**config.mk**
```make
export PLATFORM = ihp-sg13g2
export DESIGN_NAME = pipe_accum_alu
export DESIGN_NICKNAME = d
export VERILOG_FILES = /design/src/rtl/pipe_accum_alu.sv
export SDC_FILE = /design/constraint.sdc
export NUM_CORES = 1
export LEC_CHECK = 0
export BUFFER_PORTS_ARGS = -buffer_cell sg13g2_buf_2
export CAP_MARGIN = 20
export CORE_MARGIN = 20
export CORE_UTILIZATION = 60
export CTS_CLUSTER_DIAMETER = 200
export DETAILED_ROUTE_END_ITERATION = 12
export PLACE_DENSITY = 0.85
export REMOVE_ABC_BUFFERS = 1
export SYNTH_ARGS = -nofsm -noshare
export SYNTH_HDL_FRONTEND = slang
export SYNTH_SLANG_ARGS = --single-unit
```
**constraint.sdc**
```tcl
create_clock -name clk -period 2.9 [get_ports clk]
set_input_delay 0.435 -clock clk [delete_from_list [all_inputs] [get_ports clk]]
set_output_delay 0.435 -clock clk [all_outputs]
set_load 0.03 [all_outputs]
```
**src/rtl/pipe_accum_alu.sv**
```systemverilog
// Pipelined unsigned add/sub/accumulate unit with optional saturation and sticky overflow.
// Stage 0 computes and owns the accumulator; later stages only delay the result.
module pipe_accum_alu #(
    parameter int WIDTH    = 8,
    parameter int STAGES   = 2,
    parameter int SATURATE = 1
) (
    input  logic             clk,
    input  logic             rst_n,
    input  logic             ena,
    input  logic             in_valid,
    input  logic [WIDTH-1:0] a,
    input  logic [WIDTH-1:0] b,
    input  logic [1:0]       mode,
    input  logic             clear,
    output logic             out_valid,
    output logic [WIDTH-1:0] result,
    output logic             carry,
    output logic             ovf_sticky,
    output logic [WIDTH-1:0] acc
);

    // Handshake: in_valid is taken on every edge with ena high; there is no ready,
    // and out_valid pulses once per accepted op, STAGES enabled edges later.

    logic [WIDTH-1:0] acc_q;
    logic             ovf_q;
    logic [WIDTH-1:0] base;
    logic [WIDTH-1:0] op_x;
    logic [WIDTH-1:0] op_y;
    logic [WIDTH:0]   raw;
    logic             cy0;
    logic [WIDTH-1:0] fin;

    // mode[1] selects accumulator forms, mode[0] selects subtraction.
    always_comb begin
        base = clear ? '0 : acc_q;
        op_x = mode[1] ? base : a;
        op_y = mode[1] ? a : b;
        if (mode[0]) begin
            raw = {1'b0, op_x} - {1'b0, op_y};
        end else begin
            raw = {1'b0, op_x} + {1'b0, op_y};
        end
        cy0 = raw[WIDTH];
        fin = raw[WIDTH-1:0];
        if (cy0 && (SATURATE != 0)) begin
            fin = mode[0] ? '0 : '1;
        end
    end

    always_ff @(posedge clk or negedge rst_n) begin
        if (!rst_n) begin
            acc_q <= '0;
            ovf_q <= 1'b0;
        end else if (ena) begin
            if (in_valid && mode[1]) begin
                acc_q <= fin;
            end else if (clear) begin
                acc_q <= '0;
            end
            if (clear) begin
                ovf_q <= in_valid & cy0;
            end else if (in_valid) begin
                ovf_q <= ovf_q | cy0;
            end
        end
    end

    for (genvar i = 0; i < STAGES; i++) begin : g_stage
        logic             v_in;
        logic [WIDTH-1:0] d_in;
        logic             c_in;
        logic             v_q;
        logic [WIDTH-1:0] d_q;
        logic             c_q;

        if (i == 0) begin : g_first
            assign v_in = in_valid;
            assign d_in = fin;
            assign c_in = cy0;
        end else begin : g_next
            assign v_in = g_stage[i-1].v_q;
            assign d_in = g_stage[i-1].d_q;
            assign c_in = g_stage[i-1].c_q;
        end

        // Data loads only with a valid bit, so the last stage holds its last result.
        always_ff @(posedge clk or negedge rst_n) begin
            if (!rst_n) begin
                v_q <= 1'b0;
                d_q <= '0;
                c_q <= 1'b0;
            end else if (ena) begin
                v_q <= v_in;
                if (v_in) begin
                    d_q <= d_in;
                    c_q <= c_in;
                end
            end
        end
    end

    assign out_valid  = g_stage[STAGES-1].v_q;
    assign result     = g_stage[STAGES-1].d_q;
    assign carry      = g_stage[STAGES-1].c_q;
    assign ovf_sticky = ovf_q;
    assign acc        = acc_q;

endmodule

```
==> metrics.txt, run 1 <==
Post-Layout Cell Count 334; Resized cells post-CTS 0; placed cells 322; maximum clock insertion buffer count 2; fin crit period 2.41 ns; starting density of the core 0.648; final setup TNS 0 ns; CP max stage delay 0.36 ns; CP max FO 8; Setup Buffers After CTS 0; final WL 6950 µm; TAP cells 0; outcome complete, no violations; # nets final 356; max_slew headroom 0.847; max frequency 0.415 GHz; clk_skew 0.00462 ns; Detailed Route Iter0 Violations 84; crit-path cells buf_2 -> buf_1 -> nor2_1 -> a22oi_1 -> xnor2_1 -> a221oi_1 -> o21ai_1 -> a221oi_1 -> o21ai_1 -> a22oi_1 -> nor2b_2 -> o21ai_1; sequential fraction of the synthesis area 0.360; Multi-input gate area 2240 µm²; Crit. End Element flip-flop; maximum vdd drop 1.90 mV; CP Launch Type input port; clock sink count 29; IO Port Bufs 41; PwrDens 289 nW/µm²; Cells after Synth 277; CORE AREA 6100 µm²; Die Wd 121 µm; Syn Area/Cell 14.3 µm²; r2r endpoint ovf_sticky; H-Tree Depth 3; fraction of layout cells with a size suffix above 1 0.171; min-delay worst type flip-flop to flip-flop; Worst Path Required 2.98 ns; initial antenna violation count 0; Clk Latency, worst-skew pair 0.20 ns; drt drc 0; CTS tree done; # hold bufs at CTS 0; CP bufs+invs 2; commonest non-fill, non-tap cell in the layout buf_2; die height 121 µm; Fillers 309; max-fanout violation count 0; root buf cell buf_4; RSZ-0062 raised after global routing no; FF/Latch Area 1420 µm²; Area contributors post-synth dfrbpq_1 (36%), o21ai_1 (9.2%), mux2_1 (8.3%); worst setup path startpoint mode[1]; gr ovfl total 0; Area Overhead vs Synth 10.9%; final core occ 0.718; wire length on Metal3 2990 µm; standard-cell row count 20; via count 1962; Final Slew Violations 0; vias per inst 5.87; area share of the largest cell type after synthesis 0.360; Register-to-Register Path Depth 10; first-pass GRT wire length 11200 µm; Leak 0.130 µW; ANT nets after route 0; YS warnings 1; Distinct cells, synth 32; I/O pin total 42; RD Place Congestion 0.499; drt pass-1 iters 4; Detail Placement HPWL 5870 µm; CP most frequent cell o21ai_1; wl on Metal2 3800 µm; vias in the first global route 1970; Antenna diodes 0; total power 1260 µW; Metal4 wire length 150 µm; final period utilization 0.831; Hold Crit Start g_stage[0].d_q[3]; Reg2Reg Setup Slack 0.74 ns; worst slew pin tran 0.385 ns; setup violators final 0; Reg clk slew, reported paths 0.04 ns; TritonCTS buffer count 9; most frequent cells in the layout buf_2 (41), o21ai_1 (40), nand2_1 (36); Reg-to-Reg Start acc[0]; largest net degree at the start of global routing 9; max-cap violations 0; Mapped Area 3950 µm²; register bit total from synthesis 29; Die ar. 14700 µm²; Critical Path AT 2.49 ns; Synth area leader dfrbpq_1; wire per inst 20.8 µm; slowest CP cell a221oi_1; gr usage total 0.0662; Final Hold Viols 0; cell family with most CP delay compound AO/OA/AOI/OAI gates; Hold Crit Endpoint g_stage[0].d_q[3]; Crit Path Class input port to flip-flop; top sig layer Metal4; Top FF cell, synth dfrbpq_1; Hold Crit Depth 2
[per-stage QoR]
stage | setup WS (ns) | hold WS, ns | instance area, µm²
3_3_place_gp | 0.366 | 0.274 | 4230
3_5_place_dp | 0.277 | 0.277 | 4230
5_1_grt | 0.242 | 0.305 | 4380
6_report | 0.489 | 0.284 | 4380
4_1_cts | 0.490 | 0.287 | 4380
2_1_floorplan | 0.608 | 0.262 | 3740
[Yosys cell counts (8+ instances only)]
master / instances
o21ai_1: 40
xnor2_1: 13
a22oi_1: 9
nor2_1: 24
dfrbpq_1: 29
a21oi_1: 13
inv_1: 14
nor3_1: 8
nand2b_1: 10
and2_1: 8
mux2_1: 18
nor2b_1: 8
nand2_1: 36
[area by class of cell]
| type | instances | area share |
|---|---|---|
| clock inverter | 3 | 0.00373 |
| multi-input combinational | 221 | 0.512 |
| sequential | 29 | 0.324 |
| timing repair buffer | 58 | 0.113 |
| inverter | 14 | 0.0174 |
| clock buffer | 9 | 0.0298 |
[flip-flops by register name, summed over array words and instances, names as in the netlist]
| register | count |
|---|---|
| ovf_sticky | 1 |
| acc | 8 |
| g_stage.d_q | 8 |
| out_valid | 1 |
| g_stage.c_q | 1 |
| result | 8 |
| g_stage.v_q | 1 |
| carry | 1 |
[cell families (layout without fill, tap and decap cells)]
logic type,count (synthesis),count (layout),share of synthesized area
XOR/XNOR,16,16,0.0588
buffers and inverters,27,84,0.0730
AND/OR/NAND/NOR,117,117,0.251
flip-flops,29,29,0.360
AO/OA/AOI/OAI,70,70,0.174
multiplexers,18,18,0.0827
[worst max path at each step]
| stage | end | slack (ns) | cells after the start |
|---|---|---|---|
| 4_1_cts | ovf_sticky | 0.49 | 12 |
| 5_1_grt | g_stage[0].d_q[1] | 0.24 | 12 |
| 3_3_place_gp | ovf_sticky | 0.37 | 12 |
| 3_5_place_dp | acc[1] | 0.28 | 12 |
| 2_1_floorplan | g_stage[0].c_q | 0.61 | 10 |
| 6_report | ovf_sticky | 0.49 | 12 |
[layer usage]
| metal | up-vias | GRT usage |
|---|---|---|
| Metal1 | 1075 | - |
| Metal2 | 859 | 0.169 |
| Metal3 | 28 | 0.104 |
| Metal4 | 0 | 0 |
| Metal5 | - | 0 |
[report_power, final]
part           internal [µW]  switching (µW)
logic                    146             206
clock network            116            89.0
registers                670            36.3
total                    933             331
[worst register-to-register path: stages, from the launching register on]
cell and delay [ns]:
dfrbpq_1 0.21, nand2b_1 0.10, a22oi_1 0.17, nand2_2 0.09, a221oi_1 0.22, o21ai_1 0.12
a221oi_1 0.36, o21ai_1 0.18, a22oi_1 0.32, nor2b_2 0.21, o21ai_1 0.06
Power figures use the tool's default switching activity.
==> inputs of run 2 (changes only) <==
--- a/config.mk
+++ b/config.mk
@@ -8,10 +8,10 @@
 export BUFFER_PORTS_ARGS = -buffer_cell sg13g2_buf_2
 export CAP_MARGIN = 20
 export CORE_MARGIN = 20
-export CORE_UTILIZATION = 60
+export CORE_UTILIZATION = 52
 export CTS_CLUSTER_DIAMETER = 200
 export DETAILED_ROUTE_END_ITERATION = 12
-export PLACE_DENSITY = 0.85
+export PLACE_DENSITY = 0.78
 export REMOVE_ABC_BUFFERS = 1
 export SYNTH_ARGS = -nofsm -noshare
 export SYNTH_HDL_FRONTEND = slang
==> constraint.sdc (replaced) <==
create_clock -name clk -period 2 [get_ports clk]
set_input_delay 0.3 -clock clk [delete_from_list [all_inputs] [get_ports clk]]
set_output_delay 0.3 -clock clk [all_outputs]
set_load 0.03 [all_outputs]
==> metrics.txt, run 2 (synthesis gave the netlist of run 1 again) <==
outcome complete, no violations; Leak 0.176 µW; starting density of the core 0.547; clk_skew 0.00340 ns; drt drc 0; Fillers 405; Critical Path AT 1.99 ns; Reg clk slew, reported paths 0.04 ns; CTS tree done; CORE AREA 7220 µm²; Crit Path Class input port to flip-flop; die height 127 µm; fraction of layout cells with a size suffix above 1 0.174; max_slew headroom 0.905; H-Tree Depth 3; Multi-input gate area 2240 µm²; cell family with most CP delay buffers and inverters; gr ovfl total 0; wire length on Metal3 3290 µm; Crit. End Element flip-flop; Final Hold Viols 0; initial antenna violation count 0; final period utilization 0.949; largest net degree at the start of global routing 9; Detailed Route Iter0 Violations 93; clock sink count 29; first-pass GRT wire length 12700 µm; FF/Latch Area 1420 µm²; commonest non-fill, non-tap cell in the layout buf_1; Final Slew Violations 0; wl on Metal2 4290 µm; Gate power share 0.299; CP max FO 7; CP max stage delay 0.21 ns; grt Metal2 use 0.187; root buf cell buf_4; total power 1900 µW; I/O pin total 42; Area Overhead vs Synth 21.4%; WHS 0.283 ns; final setup TNS 0 ns; CP bufs+invs 6; slowest CP cell mux2_1; standard-cell row count 22; via count 2140; setup violators final 0; CP most frequent cell buf_2; GR Util Metal3 0.0996; max frequency 0.527 GHz; final WL 7760 µm; final core occ 0.663; worst slew pin tran 0.238 ns; Metal4 wire length 178 µm; Clk Latency, worst-skew pair 0.21 ns; ANT nets after route 0; max-fanout violation count 0; Sw Ratio 0.265; drt pass-1 iters 4; gr usage total 0.0688; maximum vdd drop 2.13 mV; fin crit period 1.90 ns; CP Launch Type input port; crit-path cells buf_2 -> buf_8 -> mux2_1 -> inv_1 -> a21oi_1 -> mux2_1 -> nor3_1 -> a221oi_1 -> buf_2 -> buf_8 -> o21ai_1 -> nand2_2 -> buf_2 -> nor4_1 -> nor3_1; maximum clock insertion buffer count 2; TAP cells 0; clock share of power 0.160; Antenna diodes 0; min-delay worst type input port to async pin; # nets final 402; IO Port Bufs 41; TritonCTS buffer count 9; PwrDens 396 nW/µm²; busiest grt layer Metal2; share of power burned in registers 0.541; GRT Metal4 Usage 0; Detail Placement HPWL 6620 µm; wire per inst 20.4 µm; cell internal pwr 1390 µW; max-cap violations 0; vias in the first global route 2096; Die ar. 16200 µm²; most frequent cells in the layout buf_1 (54), buf_2 (45), o21ai_1 (40); Worst Path Required 2.09 ns; switching power 503 µW; Die Wd 127 µm; vias per inst 5.63; RD Place Congestion 0.521; # hold bufs at CTS 0
[run 2: final timing paths]
path / from / endpoint / slack [ns] / cells after the start
setup / recovery: mode[1] / g_stage[0].d_q[6] / 0.10 / 15
hold / removal: rst_n / result[0] / 0.28 / 1
setup reg to reg: acc[0] / g_stage[0].d_q[5] / 0.24 / 13
hold reg to reg: g_stage[0].d_q[4] / g_stage[0].d_q[4] / 0.29 / 2
max in group asynchronous: rst_n / g_stage[0].d_q[5] / 1.17 / 3
min in group clk: ena / g_stage[0].v_q / 0.28 / 2
[run 2: stage by stage]
step	instance area [µm²]	instances	worst slack, ns
floorplan	3740	264	-0.157
global placement	4630	366	-0.0418
detailed placement	4630	366	-0.122
CTS	4780	378	0.0993
global route	4790	380	-0.00993
finish	4790	380	0.101
[run 2: layout make-up]
class	count	area share
clock inverter	3	0.00341
sequential	29	0.296
multi-input combinational	221	0.467
inverter	14	0.0159
timing repair buffer	104	0.190
clock buffer	9	0.0273
[run 2: routing by layer]
metal	vias to the layer above	part of all wire
Metal4	0	0.023
Metal3	27	0.42
Metal5	-	0
Metal1	1174	-
Metal2	939	0.55
[run 2: power groups by stage]
stage	clock, µW	sequential, µW	combinational (µW)
2_1_floorplan	0	1110	261
3_3_place_gp	0	1030	556
3_5_place_dp	0	1040	570
4_1_cts	310	1030	572
5_1_grt	337	1040	621
6_report	303	1030	568
[run 2: what timing repair did]
item | in CTS | in global routing
setup buffers | 0 | 2
endpoints found under the setup margin | 0 | 3
gates resized for setup | 0 | 1
endpoints found under the hold margin | 0 | 0
==> inputs of run 3 (changes only) <==
--- a/config.mk
+++ b/config.mk
@@ -8,10 +8,9 @@
 export BUFFER_PORTS_ARGS = -buffer_cell sg13g2_buf_2
 export CAP_MARGIN = 20
 export CORE_MARGIN = 20
-export CORE_UTILIZATION = 52
+export CORE_UTILIZATION = 30
 export CTS_CLUSTER_DIAMETER = 200
 export DETAILED_ROUTE_END_ITERATION = 12
-export PLACE_DENSITY = 0.78
 export REMOVE_ABC_BUFFERS = 1
 export SYNTH_ARGS = -nofsm -noshare
 export SYNTH_HDL_FRONTEND = slang
==> metrics.txt, run 3 (synthesis gave the netlist of run 1 again) <==
max_slew headroom 0.903; Area Overhead vs Synth 22.1%; CP most frequent cell buf_1; I/O pin total 42; TritonCTS buffer count 9; max frequency 0.538 GHz; commonest non-fill, non-tap cell in the layout buf_1; RD Place Congestion 0.505; Reg-to-Reg Start acc[0]; max-cap violations 0; first-pass GRT wire length 12900 µm; cell family with most CP delay simple AND/OR/NAND/NOR gates; final WL 8000 µm; Sw Ratio 0.263; maximum clock insertion buffer count 2; worst slew pin tran 0.243 ns; Worst Path Required 2.09 ns; H-Tree Depth 3; root buf cell buf_4; Critical Path AT 1.95 ns; Antenna diodes 0; drt pass-1 iters 4; crit-path cells buf_2 -> buf_4 -> mux2_1 -> buf_1 -> nor2_2 -> buf_1 -> and2_1 -> o21ai_1 -> nor3_1 -> a21oi_1 -> o21ai_1 -> nand2_2 -> buf_1 -> nor4_1 -> nor3_1; most frequent cells in the layout buf_1 (55), buf_2 (46), o21ai_1 (40); Reg2Reg Setup Slack 0.24 ns; gr usage total 0.0465; drt drc 0; # hold bufs at CTS 0; clock share of power 0.160; Crit. End Element flip-flop; vias per inst 5.60; Post-Layout Cell Count 383; clk_skew 0.00232 ns; clock sink count 29; Register-to-Register Path Depth 12; placed inst area 4680 µm²; fraction of layout cells with a size suffix above 1 0.178; die height 155 µm; Leak 0.499 µW; final period utilization 0.930; Resized cells post-CTS 0; switching power 498 µW; Gate power share 0.300; slowest CP cell o21ai_1; CORE AREA 12500 µm²; largest net degree at the start of global routing 9; CP Launch Type input port; vias in the first global route 2192; gr ovfl total 0; r2r endpoint acc[6]; cell internal pwr 1400 µW; design area 4820 µm²; fin crit period 1.86 ns; maximum vdd drop 4.31 mV; Hold Crit Depth 2; starting density of the core 0.315; Detail Placement HPWL 6850 µm; outcome complete, no violations; CTS tree done; ANT nets after route 0; # nets final 405; IO Port Bufs 41; wire per inst 20.9 µm; share of power burned in registers 0.539; PwrDens 393 nW/µm²; Setup Buffers After CTS 0; via count 2146; standard-cell row count 29; placed cells 371; CP bufs+invs 5; max-fanout violation count 0; CP max FO 7; Die Wd 155 µm; Final Hold Viols 0; TAP cells 0; FF/Latch Area 1420 µm²; setup violators final 0; Fillers 846; Clk Latency, worst-skew pair 0.21 ns; min-delay worst type flip-flop to flip-flop; Crit Path Class input port to flip-flop; Die ar. 23900 µm²; Hold Crit Start g_stage[0].d_q[7]; Final Slew Violations 0; RSZ-0062 raised after global routing no; Reg clk slew, reported paths 0.04 ns; Multi-input gate area 2240 µm²; initial antenna violation count 0; CP max stage delay 0.19 ns; Hold Crit Endpoint g_stage[0].d_q[7]; Detailed Route Iter0 Violations 117
-- run 3: cell types whose count changed in the layout (fill, tap and decap cells not counted), sizes merged --
cell / change
buf: +3
-- run 3: per-stage QoR --
stage	setup TNS (ns)	setup slack, ns	util	hold WS [ns]	power, µW
finish	0	0.141	0.385	0.284	1890
global route	0	0.00345	0.385	0.279	2000
CTS	0	0.145	0.385	0.288	1910
detailed placement	-0.577	-0.0717	0.374	0.277	1610
global placement	-0.0561	-0.0149	0.374	0.273	1600
floorplan	-1.15	-0.157	-	0.262	1370
-- run 3: metal layers --
metal	global-route usage	vias up	routed length, µm
Metal5	0	-	0
Metal4	0	0	73
Metal3	0.0798	23	3820
Metal2	0.110	942	4100
Metal1	-	1181	-
-- run 3: final cells by class --
type | count | share of cell area
Timing Repair Buffer | 107 | 0.195
Clock buffer | 9 | 0.0271
Sequential cell | 29 | 0.294
Inverter | 14 | 0.0158
Multi-Input combinational cell | 221 | 0.464
Clock inverter | 3 | 0.00338
-- run 3: worst max path at each step --
stage	startpoint	endpoint	slack, ns	depth (start not counted)
after CTS	mode[1]	acc[6]	0.15	14
after floorplan	b[1]	g_stage[0].c_q	-0.16	10
after global placement	mode[1]	acc[6]	-0.01	13
final	mode[1]	g_stage[0].d_q[6]	0.14	15
after detailed placement	mode[1]	acc[6]	-0.07	13
after global routing	mode[1]	acc[6]	0.003	14
-- run 3: power by group through the flow --
stage	Combinational, µW	Sequential, µW	Clock (µW)
after floorplan	261	1110	0
after global placement	568	1030	0
after detailed placement	576	1030	0
after CTS	576	1030	311
after global routing	627	1040	332
final	569	1020	303
-- run 3: worst reg2reg max path: cells and delay by family, from the launching register on --
family / cells / stage delay (ns)
AND/OR/NAND/NOR: 3 / 0.21
flip-flops: 1 / 0.20
AO/OA/AOI/OAI: 7 / 0.97
buffers and inverters: 2 / 0.27
